$ cat config.mk
export PLATFORM = ihp-sg13g2
export DESIGN_NAME = fetch_prefetch_unit
export DESIGN_NICKNAME = d
export VERILOG_FILES = /design/src/rtl/fetch_prefetch_unit_pkg.sv /design/src/rtl/fetch_prefetch_unit_sync_fifo.sv /design/src/rtl/fetch_prefetch_unit.sv
export SDC_FILE = /design/constraint.sdc
export NUM_CORES = 1
export LEC_CHECK = 0
export BUFFER_PORTS_ARGS = -buffer_cell sg13g2_buf_4
export CORE_UTILIZATION = 45
export DETAILED_ROUTE_END_ITERATION = 10
export HOLD_SLACK_MARGIN = 0.06
export PLACE_DENSITY = 0.62
export SLEW_MARGIN = 20
export SYNTH_ARGS = -nofsm -noshare
export SYNTH_HDL_FRONTEND = slang
export SYNTH_SLANG_ARGS = --single-unit
$ cat constraint.sdc
create_clock -name clk -period 1.8 [get_ports clk]
set_clock_uncertainty 0.15 [all_clocks]
set_input_delay 0.18 -clock clk [delete_from_list [all_inputs] [get_ports clk]]
set_output_delay 0.18 -clock clk [all_outputs]
set_load 0.03 [all_outputs]
$ cat src/rtl/fetch_prefetch_unit_pkg.sv
// Shared types and helpers for the prefetching fetch stage.
package fetch_prefetch_unit_pkg;

  localparam int unsigned ADDR_W_DEF = 30;
  localparam int unsigned INST_W     = 32;

  typedef struct packed {
    logic [ADDR_W_DEF-1:0] pc;
    logic [INST_W-1:0]     inst;
  } fetch_entry_t;

  // Little-endian memory word to instruction order.
  function automatic logic [INST_W-1:0] bswap32(input logic [INST_W-1:0] d);
    return {d[7:0], d[15:8], d[23:16], d[31:24]};
  endfunction

endpackage

$ cat src/rtl/fetch_prefetch_unit_sync_fifo.sv
// Prefetch queue: DEPTH entries of {pc, inst}, flush wins over push/pop.
module fetch_prefetch_unit_sync_fifo
  import fetch_prefetch_unit_pkg::*;
#(
  parameter int unsigned DEPTH = 4,
  localparam int unsigned PTR_W = $clog2(DEPTH),
  localparam int unsigned CNT_W = PTR_W + 1
) (
  input  logic               clk,
  input  logic               sync_rst,
  input  logic               i_push,
  input  fetch_entry_t       i_entry,
  input  logic               i_pop,
  input  logic               i_flush,
  output fetch_entry_t       o_head,
  output logic [CNT_W-1:0]   o_count
);

  fetch_entry_t     r_mem [DEPTH];
  logic [PTR_W-1:0] r_wr_ptr;
  logic [PTR_W-1:0] r_rd_ptr;
  logic [CNT_W-1:0] r_count;

  always_ff @(posedge clk) begin
    if (sync_rst || i_flush) begin
      r_wr_ptr <= '0;
      r_rd_ptr <= '0;
      r_count  <= '0;
    end else begin
      if (i_push) r_wr_ptr <= r_wr_ptr + PTR_W'(1);
      if (i_pop)  r_rd_ptr <= r_rd_ptr + PTR_W'(1);
      case ({i_push, i_pop})
        2'b10:   r_count <= r_count + CNT_W'(1);
        2'b01:   r_count <= r_count - CNT_W'(1);
        default: r_count <= r_count;
      endcase
    end
  end

  // Storage needs no reset; emptiness is tracked by r_count.
  always_ff @(posedge clk) begin
    if (i_push && !i_flush && !sync_rst) r_mem[r_wr_ptr] <= i_entry;
  end

  assign o_head  = r_mem[r_rd_ptr];
  assign o_count = r_count;

endmodule

$ cat src/rtl/fetch_prefetch_unit.sv
// Fetch stage with credit-based prefetch queue between pipelined imem and decode.
module fetch_prefetch_unit
  import fetch_prefetch_unit_pkg::*;
#(
  parameter int unsigned        ADDR_W    = ADDR_W_DEF,
  parameter int unsigned        DEPTH     = 4,
  parameter logic [ADDR_W-1:0]  RESET_PC  = '0,
  parameter bit                 BYTE_SWAP = 1'b1
) (
  input  logic              clk,
  input  logic              sync_rst,
  input  logic              clk_en,
  input  logic              jmp,
  input  logic [ADDR_W-1:0] jmp_target,
  output logic              imem_req_valid,
  input  logic              imem_req_ready,
  output logic [ADDR_W-1:0] imem_req_addr,
  input  logic              imem_rsp_valid,
  input  logic [31:0]       imem_rsp_data,
  output logic              out_valid,
  input  logic              out_ready,
  output logic [31:0]       out_inst,
  output logic [ADDR_W-1:0] out_pc
);

  localparam int unsigned CNT_W = $clog2(DEPTH) + 1;
  localparam int unsigned SUM_W = CNT_W + 1;

  logic [ADDR_W-1:0] r_fetch_pc;
  logic [ADDR_W-1:0] r_rsp_pc;
  logic [CNT_W-1:0]  r_outstanding;
  logic [CNT_W-1:0]  r_discard;

  logic              w_active;
  logic              w_credit;
  logic              w_req_fire;
  logic              w_rsp;
  logic              w_drop;
  logic              w_push;
  logic              w_pop;
  logic              w_flush;
  logic              w_nonempty;
  logic [CNT_W-1:0]  w_outstanding_nxt;
  logic [CNT_W-1:0]  w_fifo_count;
  fetch_entry_t      w_push_entry;
  fetch_entry_t      w_head;

  // Every accepted request reserves a queue slot until it is popped.
  assign w_active   = clk_en & ~sync_rst;
  assign w_credit   = (SUM_W'(r_outstanding) + SUM_W'(w_fifo_count)) < SUM_W'(DEPTH);
  assign w_req_fire = imem_req_valid & imem_req_ready;
  assign w_rsp      = w_active & imem_rsp_valid;
  assign w_drop     = (r_discard != '0);
  assign w_push     = w_rsp & ~w_drop & ~jmp;
  assign w_flush    = w_active & jmp;
  assign w_nonempty = (w_fifo_count != '0);
  assign w_pop      = out_valid & out_ready & ~jmp;

  assign w_outstanding_nxt = r_outstanding + CNT_W'(w_req_fire) - CNT_W'(w_rsp);

  assign imem_req_valid = w_active & ~jmp & w_credit;
  assign imem_req_addr  = r_fetch_pc;
  assign out_valid      = w_active & w_nonempty;

  always_ff @(posedge clk) begin
    if (sync_rst) begin
      r_fetch_pc    <= RESET_PC;
      r_rsp_pc      <= RESET_PC;
      r_outstanding <= '0;
      r_discard     <= '0;
    end else if (clk_en) begin
      r_outstanding <= w_outstanding_nxt;
      if (jmp) begin
        // Everything still in flight belongs to the old stream.
        r_fetch_pc <= jmp_target;
        r_rsp_pc   <= jmp_target;
        r_discard  <= w_outstanding_nxt;
      end else begin
        if (w_req_fire)      r_fetch_pc <= r_fetch_pc + ADDR_W'(1);
        if (w_push)          r_rsp_pc   <= r_rsp_pc + ADDR_W'(1);
        if (w_rsp && w_drop) r_discard  <= r_discard - CNT_W'(1);
      end
    end
  end

  assign w_push_entry.pc   = ADDR_W_DEF'(r_rsp_pc);
  assign w_push_entry.inst = imem_rsp_data;

  fetch_prefetch_unit_sync_fifo #(
    .DEPTH (DEPTH)
  ) u_fifo (
    .clk      (clk),
    .sync_rst (sync_rst),
    .i_push   (w_push),
    .i_entry  (w_push_entry),
    .i_pop    (w_pop),
    .i_flush  (w_flush),
    .o_head   (w_head),
    .o_count  (w_fifo_count)
  );

  assign out_pc   = w_nonempty ? ADDR_W'(w_head.pc) : '0;
  assign out_inst = w_nonempty ? (BYTE_SWAP ? bswap32(w_head.inst) : w_head.inst) : '0;

endmodule

# After elaboration in Yosys (flattened, before gate mapping)
# Memories as Yosys holds them, arrays and structs flattened. A register that Yosys moved wholly into a read port is not among the register bits.
# Index checks and enable logic that the tools add are counted.
classes:
  n_addsub: 10
  reduce_logical: 15
  eq_ne: 2
  muxes: 13
  n_bitwise: 14
  order_cmp: 1
op_table:
  columns: ["op", "count"]
  rows:
  - ["$mux W30", 5]
  - ["$add A30 B1 Y30 const B", 2]
  - ["$mux W32", 1]
  - ["$and A1 B1 Y1", 11]
  - ["$reduce_bool A2 Y1", 4]
  - ["$mux W3", 2]
  - ["$pmux W3 S2", 1]
  - ["$reduce_and A2 Y1", 3]
  - ["$reduce_bool A3 Y1", 2]
  - ["$sub A3 B1 Y3 const B", 2]
  - ["$add A2 B1 Y2 const B", 2]
  - ["$add A3 B3 Y4", 1]
  - ["$lt A4 B3 Y1 const B", 1]
  - ["$mux W2", 2]
  - ["$add A3 B1 Y3", 1]
  - ["$add A3 B1 Y3 const B", 1]
  - ["$logic_and A1 B1 Y1", 3]
  - ["$not A1 Y1", 3]
  - ["$sub A3 B1 Y3", 1]
  - ["$eq A2 B1 Y1 const B", 1]
  - ["$eq A2 B2 Y1 const B", 1]
  - ["$logic_not A1 Y1", 2]
  - ["$mux W1", 2]
  - ["$logic_or A1 B1 Y1", 1]
word_totals:
  ram_bits: 248
  word_cells: 63
  n_memories: 1
  out_inout_bits: 94
  register_bits: 73
  inputBits: 69
mem_list:
  columns: ["memory", "words", "word_bits", "rd", "rd_ports_with_merged_regs", "write_ports", "line_no", "text"]
  rows:
  - ["u_fifo.r_mem", 4, 62, 1, 1, 1, "fetch_prefetch_unit_sync_fifo.sv:19", "fetch_entry_t r_mem [DEPTH];"]

# Longest topological paths before layout
# Gate-level depths: netlist (run 1).
logic_depth:
  ltp_word: 9
  mapped_depth: 9
  mapped_depth_nobuf: 5

# Modules after synthesis
# A second synthesis (run 1) with hierarchy kept.
unflattened:
  hier_cells: 1376
  area_unflattened_um2: 30399.6
modules_own_cells:
  columns: ["module", "instances", "cells_per_inst", "area_each_um2"]
  rows:
  - ["fetch_prefetch_unit_sync_fifo", 1, 647, 20798.4]
  - ["fetch_prefetch_unit", 1, 729, 9601.2]

# Worst setup path after synthesis (run 1)
# OpenSTA, ideal clock, no wires.
synth_path:
  path_type: "register -> register"
  start: "register r_fetch_pc[10] (netlist: imem_req_addr[10])"
  end: "register r_fetch_pc[29] (netlist: imem_req_addr[29])"
  arrival_time_ns: 1.271
  synth_period_minus_slack_ns: 1.539
  path_slack_ns: 0.261
  stages_incl_launch_ff: 8
  cell_sequence: "dfrbpq_1 buf_8 nand3_1 buf_4 nor4_2 and3_1 nand4_1 mux2_1"
synth_via:
  elab_chain_len: 3
synth_lines:
  columns: ["item", "line_no", "text"]
  rows:
  - ["start: declaration", "fetch_prefetch_unit.sv:29", "logic [ADDR_W-1:0] r_fetch_pc;"]
  - ["start signal: assignment", "fetch_prefetch_unit.sv:75", "r_fetch_pc <= jmp_target;"]
  - ["start signal: assignment", "fetch_prefetch_unit.sv:79", "if (w_req_fire) r_fetch_pc <= r_fetch_pc + ADDR_W'(1);"]
  - ["$add A30 B1 Y30", "fetch_prefetch_unit.sv:79", null]
  - ["$mux W30", "fetch_prefetch_unit.sv:79", null]
  - ["$mux W30", "fetch_prefetch_unit.sv:73", "if (jmp) begin"]
# Every way passes these cells. The select of a mux whose other input is x is not followed.
# A chain may end at the register's enable or synchronous reset.

# Worst setup path after layout (run 1)
layout_path:
  start: "register r_fetch_pc[2] (netlist: imem_req_addr[2])"
  end: "register r_fetch_pc[28] (netlist: imem_req_addr[28])"
# The elaborated chain is that of the path after synthesis.

==> impl_results.md, run 1 <==
- Final core occ: around 59%
- DRC viols: 0
- Crit path launch type: flip-flop
- Crit path arrival time: 1740 ps
- Routed vias/inst: 5.83
- Final instance area: a little under 40000 µm²
- Sum Neg Setup Slack: 0 ps
- Register area share after synthesis: between 50% and 60%
- WL Metal3: 26600 µm
- Critical path's slowest cell: dfrbpq_1
- DPL Wire Length: about 44000 µm
- Crit-path max FO: 7
- Initial antenna violation count: 0
- Placer Congestion: around 0.52
- Largest net degree at the start of global routing: 9
- Gr usage total: just under 9%
- Register area: between 15000 and 20000 µm²
- Share of layout cells above drive strength 1: around 14%
- Max Cap Viol: 0
- Critical Path RT: roughly 1900 ps
- Final nets: 2110
- Via count: 11900
- Lkg Pwr: 1940 nW
- Iter 0 DRT Violations: approximately 540
- Multi-input combinational cell area: ~12000 µm²
- Num tapcells: 0
- Full die area: roughly 85000 µm²
- Total CTS buffers: 50
- Tmin final: ~1700 ps
- Clk Latency, worst-skew pair: 330 ps
- Clk pin slew, worst setup/hold paths: around 30 ps
- Pre-Repair DR Iteration Count: 4
- Layout area overhead: 29.0%
- Most common cell in the netlist: dfrbpq_1
- Root Driver: buf_8
- Fin Hold WS: slightly above 100 ps
- Max stage delay on crit path: roughly 270 ps
- IO Pins: ~160
- DR WL/cell: ~28 µm
- Die W: 292 µm
- Starting Density: between 40% and 50%
- CP Class: reg2reg
- Status: completed
- Relative slew slack: between 80% and 90%
- Buffers on Ports: around 160
- CP Capture Type: flip-flop
- Cells after DPL: approximately 1900
- Final max-slew violation count: 0
- Clock H-tree levels: 3
- First-pass GRT wire length: between 80000 and 90000 µm
- Fmax: ~590 MHz
- PD cells: ~480 nW/µm²
- Final cycle utilization of the critical path: a little over nine tenths
- Layout Cells excl Fill: about 2000
- Clock power share: a little over a third
- Metal2 Routed Length: 29600 µm
- Combinational share of power: approximately 7.6%
- Worst vdd ir: a little over 7 mV
- Post-synth top area share: 53.1%
- CTS sink count: 323
- Switching pwr: about 2.9 mW
- YS warnings: 1
- Commonest cells post-synth: dfrbpq_1, mux2_1, o21ai_1, nor2b_1
- Final hold violation count: 0
- Num rows: 67
- Number of diodes: 0
- Register share of total power: between 50% and 60%
- Post-Synthesis Cells: roughly 1400
- Core area: about 65000 µm²
- Metal4 wire length: 888 µm
- Number of global-route vias before repair: between 10000 and 15000
- Yosys reg bits: between 300 and 400
- Final WL: ~57000 µm
- Die height: a little under 300 µm
- Leading area contributor after synthesis: dfrbpq_1
- Syn Area/Cell: 21.5 µm²
- # fillers: roughly 3200
- Post-DRT Antenna Nets: 0
- Mapped cell area: between 20000 and 30000 µm²
- Critical path cell sequence: nand4_1, buf_1, nor4_2, buf_1, nand4_1, mux2_1, o21ai_1
- Sw frac: between 10% and 20%
- Cell-internal power: between 15 and 20 mW
- Placed Area: ~35000 µm²
- RSZ-0062 raised after global routing: false
- # setup viols final: 0
- Residual overflow from global routing: 0
- Synth Flop Type: dfrbpq_1
- Pins over their fanout limit: 0
- Synth unique cells: 36
- CTS tree: done
- Clock buffer depth: 3
- Hold crit path type: in2reg
- Worst Tran Pin Value: approximately 470 ps
- Most area-consuming cells after synthesis: dfrbpq_1, mux2_1, mux4_1, o21ai_1, nor2b_1
-- state kept, by name, indices dropped and copies added, names as in the netlist, named ones only --
| signal | flops |
|---|---|
| r_outstanding | 3 |
| u_fifo.r_rd_ptr | 2 |
| r_rsp_pc | 30 |
| u_fifo.r_wr_ptr | 2 |
| r_discard | 3 |
| u_fifo.r_mem | 248 |
| u_fifo.o_count | 3 |
| imem_req_addr | 30 |
-- stage by stage --
| stage | setup slack, ps | total power [mW] |
|---|---|---|
| detailed placement | 2.53 | 11.8 |
| floorplan | 261 | 11.4 |
| finish | 110 | 18.3 |
| global placement | 32.3 | 11.8 |
| global route | 5.47 | 18.8 |
| CTS | 4.85 | 18.4 |
-- critical path, delay by kind of cell, from the launching register on --
| family | cells | cell delay (ps) |
|---|---|---|
| mux | 1 | 160 |
| buf+inv | 2 | 280 |
| compound gates | 1 | 60 |
| simple gates | 3 | 650 |
| flops | 1 | 270 |
-- area by class of cell --
class | count | share of cell area [%]
multi-input cells | 897 | 32.5
tie cells | 323 | 6.10
inverters | 21 | 0.297
flip-flops and latches | 323 | 41.2
clock buffers | 58 | 6.33
repair buffers | 425 | 13.6
-- path summary, 6_finish.rpt --
check,cells past startpoint,from,slack [ps],end
worst min-delay path,4,imem_rsp_valid,100,r_outstanding[1]
worst max-delay path,7,imem_req_addr[2],110,imem_req_addr[28]
worst max register to register,7,imem_req_addr[2],110,imem_req_addr[28]
worst min register to register,2,u_fifo.r_mem[3][58],130,u_fifo.r_mem[3][58]
-- power by group through the flow --
stage / Clock, mW / Combinational (mW) / Sequential, mW
global placement: 0 / 1.27 / 10.5
floorplan: 0 / 0.911 / 10.5
finish: 6.48 / 1.38 / 10.4
detailed placement: 0 / 1.28 / 10.5
CTS: 6.54 / 1.38 / 10.4
global route: 6.81 / 1.50 / 10.5
-- placed cells by master (no fill, tap or decap), types with 37 or more instances in the layout --
master         instances
tiehi                323
mux2_1               251
a21oi_1               65
buf_16                49
buf_1                133
nor2_1                57
nand2_1               44
dlygate4sd3_1         66
o21ai_1               94
dfrbpq_1             322
and2_1                37
mux4_1                62
buf_4                184
nor2b_1               70
-- kinds of logic (layout without fill, tap and decap cells) --
family | count (synthesis) | in the layout | synth area share (%)
AO/OA/AOI/OAI | 193 | 193 | 6.27
XOR/XNOR | 6 | 6 | 0.292
buffers and inverters | 163 | 504 | 5.01
other | 1 | 323 | 0.0243
multiplexers | 313 | 313 | 23.2
AND/OR/NAND/NOR | 385 | 385 | 12.1
flip-flops | 323 | 323 | 53.1
-- repair_timing --
item | CTS | global route
gates cloned | 0 | 0
endpoints found under the setup margin | 18 | 63
setup buffers | 0 | 1
resized for setup | 3 | 13
hold endpoints to repair | 192 | 0
hold buffers | 66 | 0
pin swaps | 0 | 1
-- per-layer routing --
metal | track usage [%] | vias to the layer above | share of wire (%)
Metal3 | 14.7 | 177 | 47
Metal2 | 20.6 | 5436 | 52
Metal4 | 0.0300 | 2 | 1.6
Metal1 | - | 6310 | -
Metal5 | 0 | - | 0.017
Note: power is estimated with default switching activity, not from simulation.
==> run 2: changes to the inputs <==
--- a/config.mk
+++ b/config.mk
@@ -10,6 +10,7 @@
 export DETAILED_ROUTE_END_ITERATION = 10
 export HOLD_SLACK_MARGIN = 0.06
 export PLACE_DENSITY = 0.62
+export REMOVE_ABC_BUFFERS = 1
 export SLEW_MARGIN = 20
 export SYNTH_ARGS = -nofsm -noshare
 export SYNTH_HDL_FRONTEND = slang
==> run 2 against run 1 <==
- fmax is 1.5% lower
- first-iteration DRC count is 0.74% higher
- register-to-register slack gained 70 ps
- design area rose by 0.38%
- power barely moved
- global-route usage barely moved
- sequential power hardly changed
- wire length up 0.12%
- worst hold slack worse by 11 ps
- critical path depth grew 3
- highest routed layer is now Metal4
==> impl_results.md, run 2 (synthesis gave the netlist of run 1 again) <==
- CP Class: in2reg
- Metal4 wire length: between 1000 and 1500 µm
- Crit path launch type: input port
- Critical Path End: r_rsp_pc[29]
- Worst vdd ir: between 6 and 7 mV
- Num tapcells: 0
- Worst reg2reg setup slack: roughly 180 ps
- Total CTS buffers: 50
- Via count: 11900
- Post-DRT Antenna Nets: 0
- DRC viols: 0
- Largest reg by FF count: u_fifo.r_mem
- Commonest non-fill, non-tap cells in the layout: tiehi, dfrbpq_1, mux2_1, buf_4, buf_1
- Max Cap Viol: 0
- Clk pin slew, worst setup/hold paths: approximately 30 ps
- Core area: between 60000 and 70000 µm²
- DR top layer: Metal4
- First-pass GRT wire length: just under 90000 µm
- Worst Tran Pin Value: 301 ps
- PD cells: 474 nW/µm²
- Critical path cell sequence: dlygate4sd3_1, buf_4, nand3b_1, buf_4, nor3_2, buf_1, o21ai_1, a22oi_1, dlygate4sd3_1, o21ai_1
- Final hold violation count: 0
- Most common cell after layout, fill and taps aside: tiehi
- Root Driver: buf_8
- DPL Wire Length: 44100 µm
- Final WL: around 57000 µm
- Full die area: around 85000 µm²
- CP Capture Type: flip-flop
- Register area: 15800 µm²
- Pre-Repair DR Iteration Count: 5
- Layout area overhead: 29.5%
- RSZ-0062 raised after global routing: false
- Post-Place Worst Slack: about 82 ps
- Relative slew slack: between 80% and 90%
- Routed vias/inst: 5.79
- Clock buffer depth: 3
- Placer Congestion: approximately 0.52
- Pins over their fanout limit: 0
- Final cycle utilization of the critical path: a little over nine tenths
- Starting Density: 45.8%
- Fmax: between 500 and 600 MHz
- Lkg Pwr: between 1500 and 2000 nW
- Multi-input combinational cell area: around 12000 µm²
- RR Endpoint: imem_req_addr[21]
- DR WL/cell: between 20 and 30 µm
- Critical Path RT: between 1500 and 2000 ps
- CP top delay family: buffers and inverters
- CTS sink count: between 300 and 400
- WL Metal3: around 27000 µm
- Initial antenna violation count: 0
- Final nets: roughly 2100
- Critical path's slowest cell: dlygate4sd3_1
- Die W: 292 µm
- Max stage delay on crit path: 380 ps
- Crit-path max FO: 8
- Status: completed
- # fillers: 3229
- Buffers on Ports: around 160
- Number of diodes: 0
- Clock H-tree levels: 3
- R2R Path Start: imem_req_addr[3]
- Tmin final: roughly 1700 ps
- Max reg flops: 248
- Setup crit start: clk_en
- FF-to-FF path depth: 5
- Metal2 Routed Length: between 20000 and 30000 µm
- Num rows: 67
- Largest net degree at the start of global routing: 9
- IO Pins: approximately 160
- Share of layout cells above drive strength 1: ~15%
- Crit path arrival time: 1770 ps
- Hold Path Stages: 4
- Die height: approximately 290 µm
- Placed Area: around 35000 µm²
- # setup viols final: 0
- Setup WS post-layout: approximately 84 ps
- Residual overflow from global routing: 0
- Number of global-route vias before repair: roughly 13000
- WP depth: 10
- Final instance area: 38600 µm²
- Final max-slew violation count: 0
- CTS tree: done
- Gr usage total: slightly below 9%
- Clk Latency, worst-skew pair: between 300 and 400 ps
- Hold crit path type: in2reg
- Iter 0 DRT Violations: 542
- Worst Path Buf+Inv: 5
run 2: cell types whose count changed in the layout (fill, tap and decap cells not counted), sizes merged:
cell         delta
dlygate4sd3     -1
buf             +4
run 2: worst min-delay path, delay by kind of cell:
kind / cells / cell delay, ps
and+or+nand+nor: 1 / 110
AOI/OAI and AO/OA: 2 / 170
buffers and inverters: 1 / 60
run 2: area by class of cell:
cell class	count	area share [%]
clock buffer	58	6.31
inverter	21	0.296
multi-input combinational	897	32.4
sequential	323	41.0
tie	323	6.07
timing repair buffer	428	14.0
run 2: layer usage:
layer | vias up | GRT usage (%)
Metal4 | 0 | 0
Metal5 | - | 0
Metal2 | 5353 | 20.4
Metal3 | 205 | 15.0
Metal1 | 6316 | -
run 2: how the worst min path moves through the flow:
| stage | from | to |
|---|---|---|
| after floorplan | sync_rst | imem_req_addr[10] |
| after global placement | u_fifo.r_mem[2][52] | u_fifo.r_mem[2][52] |
| after detailed placement | u_fifo.r_mem[2][45] | u_fifo.r_mem[2][45] |
| after CTS | jmp_target[15] | r_rsp_pc[15] |
| after global routing | jmp_target[15] | imem_req_addr[15] |
| final | jmp_target[13] | r_rsp_pc[13] |
run 2: what timing repair did:
action | 4_1_cts | 5_1_grt
gates resized for setup | 3 | 7
pin swaps | 0 | 2
hold endpoints to repair | 186 | 0
hold buffers | 65 | 0
setup buffers | 0 | 2
endpoints found under the setup margin | 14 | 160
run 2: power breakdown:
group / internal (mW) / switching [mW] / total [mW]
Combinational: 0.830 / 0.551 / 1.38
Clock: 4.30 / 2.19 / 6.49
Sequential: 10.3 / 0.169 / 10.4
run 2: through the flow:
step | setup TNS, ps | hold WS (ps) | std cells | power [mW] | utilization [%]
finish | 0 | 91.7 | 2050 | 18.3 | 59.4
global route | 0 | 93.5 | 2050 | 18.8 | 59.4
CTS | 0 | 74.4 | 2048 | 18.4 | 59.3
detailed placement | 0 | 130 | 1925 | 11.8 | 53.9
global placement | 0 | 128 | 1925 | 11.8 | 53.9
floorplan | -583320 | 82.7 | 1564 | 11.3 | -
==> run 3: changes to the inputs <==
--- a/config.mk
+++ b/config.mk
@@ -5,7 +5,7 @@
 export SDC_FILE = /design/constraint.sdc
 export NUM_CORES = 1
 export LEC_CHECK = 0
-export BUFFER_PORTS_ARGS = -buffer_cell sg13g2_buf_4
+export BUFFER_PORTS_ARGS = -buffer_cell sg13g2_buf_2
 export CORE_UTILIZATION = 45
 export DETAILED_ROUTE_END_ITERATION = 10
 export HOLD_SLACK_MARGIN = 0.06
==> constraint.sdc (replaced) <==
create_clock -name clk -period 1.7 [get_ports clk]
set_clock_uncertainty 0.15 [all_clocks]
set_input_delay 0.17 -clock clk [delete_from_list [all_inputs] [get_ports clk]]
set_output_delay 0.17 -clock clk [all_outputs]
set_load 0.03 [all_outputs]
==> run 3 against run 2 <==
- design area is 1.4% lower
- global-route usage is 0.20 points higher
- sequential share of layout area is 0.59 points higher
- worst setup slack worse by 29 ps
- first-iteration DRC count is 1.7% higher
- die area stayed put
- clock power is 5.4% higher
- non-clock buffer count is 21 higher
- highest routed layer is now Metal5
==> impl_results.md, run 3 (synthesis gave the netlist of run 1 again) <==
- Final max-slew violation count: 0
- Pre-Repair DR Iteration Count: 4
- Worst Path Buf+Inv: 4
- Critical path's slowest cell: dlygate4sd3_1
- Crit path launch type: input port
- Fmax: slightly above 600 MHz
- Final nets: 2134
- Setup WS post-layout: about 55 ps
- Clk Latency, worst-skew pair: 320 ps
- Core area: 65000 µm²
- Hold Startpoint: jmp_target[15]
- # setup viols final: 0
- PD cells: between 500 and 600 nW/µm²
- Crit path arrival time: 1690 ps
- Tmin final: between 1500 and 2000 ps
- CP top delay family: buffers and inverters
- DR WL/cell: between 20 and 30 µm
- Most common cell after layout, fill and taps aside: tiehi
- Initial antenna violation count: 0
- Worst vdd ir: 6.84 mV
- Relative slew slack: 88.3%
- Clock buffer depth: 3
- IO Pins: between 150 and 200
- Die height: slightly below 300 µm
- Iter 0 DRT Violations: roughly 550
- Max Cap Viol: 0
- First-pass GRT wire length: between 90000 and 100000 µm
- Final WL: just under 60000 µm
- DPL Wire Length: about 45000 µm
- Clk pin slew, worst setup/hold paths: approximately 30 ps
- Die W: ~290 µm
- Final core occ: 58.5%
- Hold path endpoint: imem_req_addr[15]
- Routed vias/inst: 5.81
- Root Driver: buf_8
- Share of layout cells above drive strength 1: 16.1%
- Post-Place Worst Slack: -12.1 ps
- Starting Density: between 40 and 50%
- Critical Path RT: around 1700 ps
- Post-DRT Antenna Nets: 0
- Via count: 12000
- Largest reg by FF count: u_fifo.r_mem
- CTS sink count: 323
- Status: completed
- CP Capture Type: flip-flop
- RSZ-0062 raised after global routing: false
- Number of diodes: 0
- Lkg Pwr: 1950 nW
- DRC viols: 0
- RR Endpoint: imem_req_addr[23]
- Num tapcells: 0
- Final cycle utilization of the critical path: 96.8%
- R2R Path Start: imem_req_addr[5]
- Number of global-route vias before repair: about 13000
- Sum Neg Setup Slack: 0 ps
- Clock H-tree levels: 3
- Metal2 Routed Length: 29500 µm
- Critical path cell sequence: dlygate4sd3_1, buf_2, or3_1, nor3_2, nand2_1, nor2_1, buf_4, buf_4, mux2_1
- CP Class: in2reg
- Total CTS buffers: 50
- Full die area: between 80000 and 90000 µm²
- Gr usage total: about 8.9%
- Crit-path max FO: 8
- Hold crit path type: in2reg
- Cell mode on critical path: buf_4
- Worst Tran Pin Value: slightly below 300 ps
- Buffers on Ports: about 160
- CTS tree: done
- Final hold violation count: 0
- Hold Path Stages: 4
- FF-to-FF path depth: 6
- WL Metal3: about 28000 µm
- Metal4 wire length: between 1000 and 1500 µm
- Residual overflow from global routing: 0
- Commonest non-fill, non-tap cells in the layout: tiehi, dfrbpq_1, mux2_1, buf_2, buf_1
- Fin Hold WS: approximately 90 ps
- Layout area overhead: 27.7%
- Placer Congestion: ~0.53
- Max reg flops: about 250
- Largest net degree at the start of global routing: 9
- Pins over their fanout limit: 0
- Max stage delay on crit path: between 300 and 400 ps
- Worst reg2reg setup slack: between 100 and 150 ps
- Num rows: between 60 and 70
## run 3: what timing repair did
action	in CTS	in global routing
endpoints found under the hold margin	188	0
gates cloned	0	0
gates resized for setup	13	18
hold buffers	65	0
pin swaps	1	2
setup endpoints to repair	63	72
setup buffers	2	1
## run 3: tightest hold or removal path, stage by stage
cell,delay [ps]
buf_2,60
and2_1,120
o21ai_1,110
a21oi_1,60
## run 3: stage by stage
stage | instances | total power, mW | area [µm²]
floorplan | 1564 | 12.0 | 30800
global placement | 1945 | 12.4 | 34400
detailed placement | 1945 | 12.4 | 34400
CTS | 2070 | 19.4 | 38000
global route | 2071 | 19.8 | 38100
finish | 2071 | 19.3 | 38100
## run 3: how the worst max path moves through the flow
stage                       from                   to  slack, ps  cells after the start
4_1_cts                flip-flop           out_pc[11]         -6                      5
2_1_floorplan           sync_rst   u_fifo.r_mem[0][0]      -2770                      4
3_5_place_dp      imem_rsp_valid  u_fifo.r_mem[1][29]        -10                      8
6_report                     jmp   u_fifo.r_mem[1][4]         50                      9
5_1_grt        u_fifo.o_count[1]           out_pc[19]       0.06                      7
3_3_place_gp            sync_rst  u_fifo.r_mem[1][28]          9                      8
## run 3: cell type report
| type | count | area (µm²) |
|---|---|---|
| clock buffer | 58 | 2430 |
| fill | 3285 | 27000 |
| inverter | 21 | 114 |
| multi-input combinational | 897 | 12500 |
| sequential | 323 | 15800 |
| tie | 323 | 2340 |
| timing repair buffer | 449 | 4830 |
## run 3: per-layer routing
metal | vias to the layer above | part of all wire (%) | global-route usage, %
Metal5 | - | 0.048 | 0
Metal4 | 4 | 2.0 | 0.0250
Metal3 | 202 | 48 | 15.5
Metal2 | 5469 | 50 | 20.7
Metal1 | 6357 | - | -
## run 3: where the power goes
part / internal (mW) / switching (mW)
clock network: 4.55 / 2.29
registers: 10.9 / 0.166
logic: 0.829 / 0.609
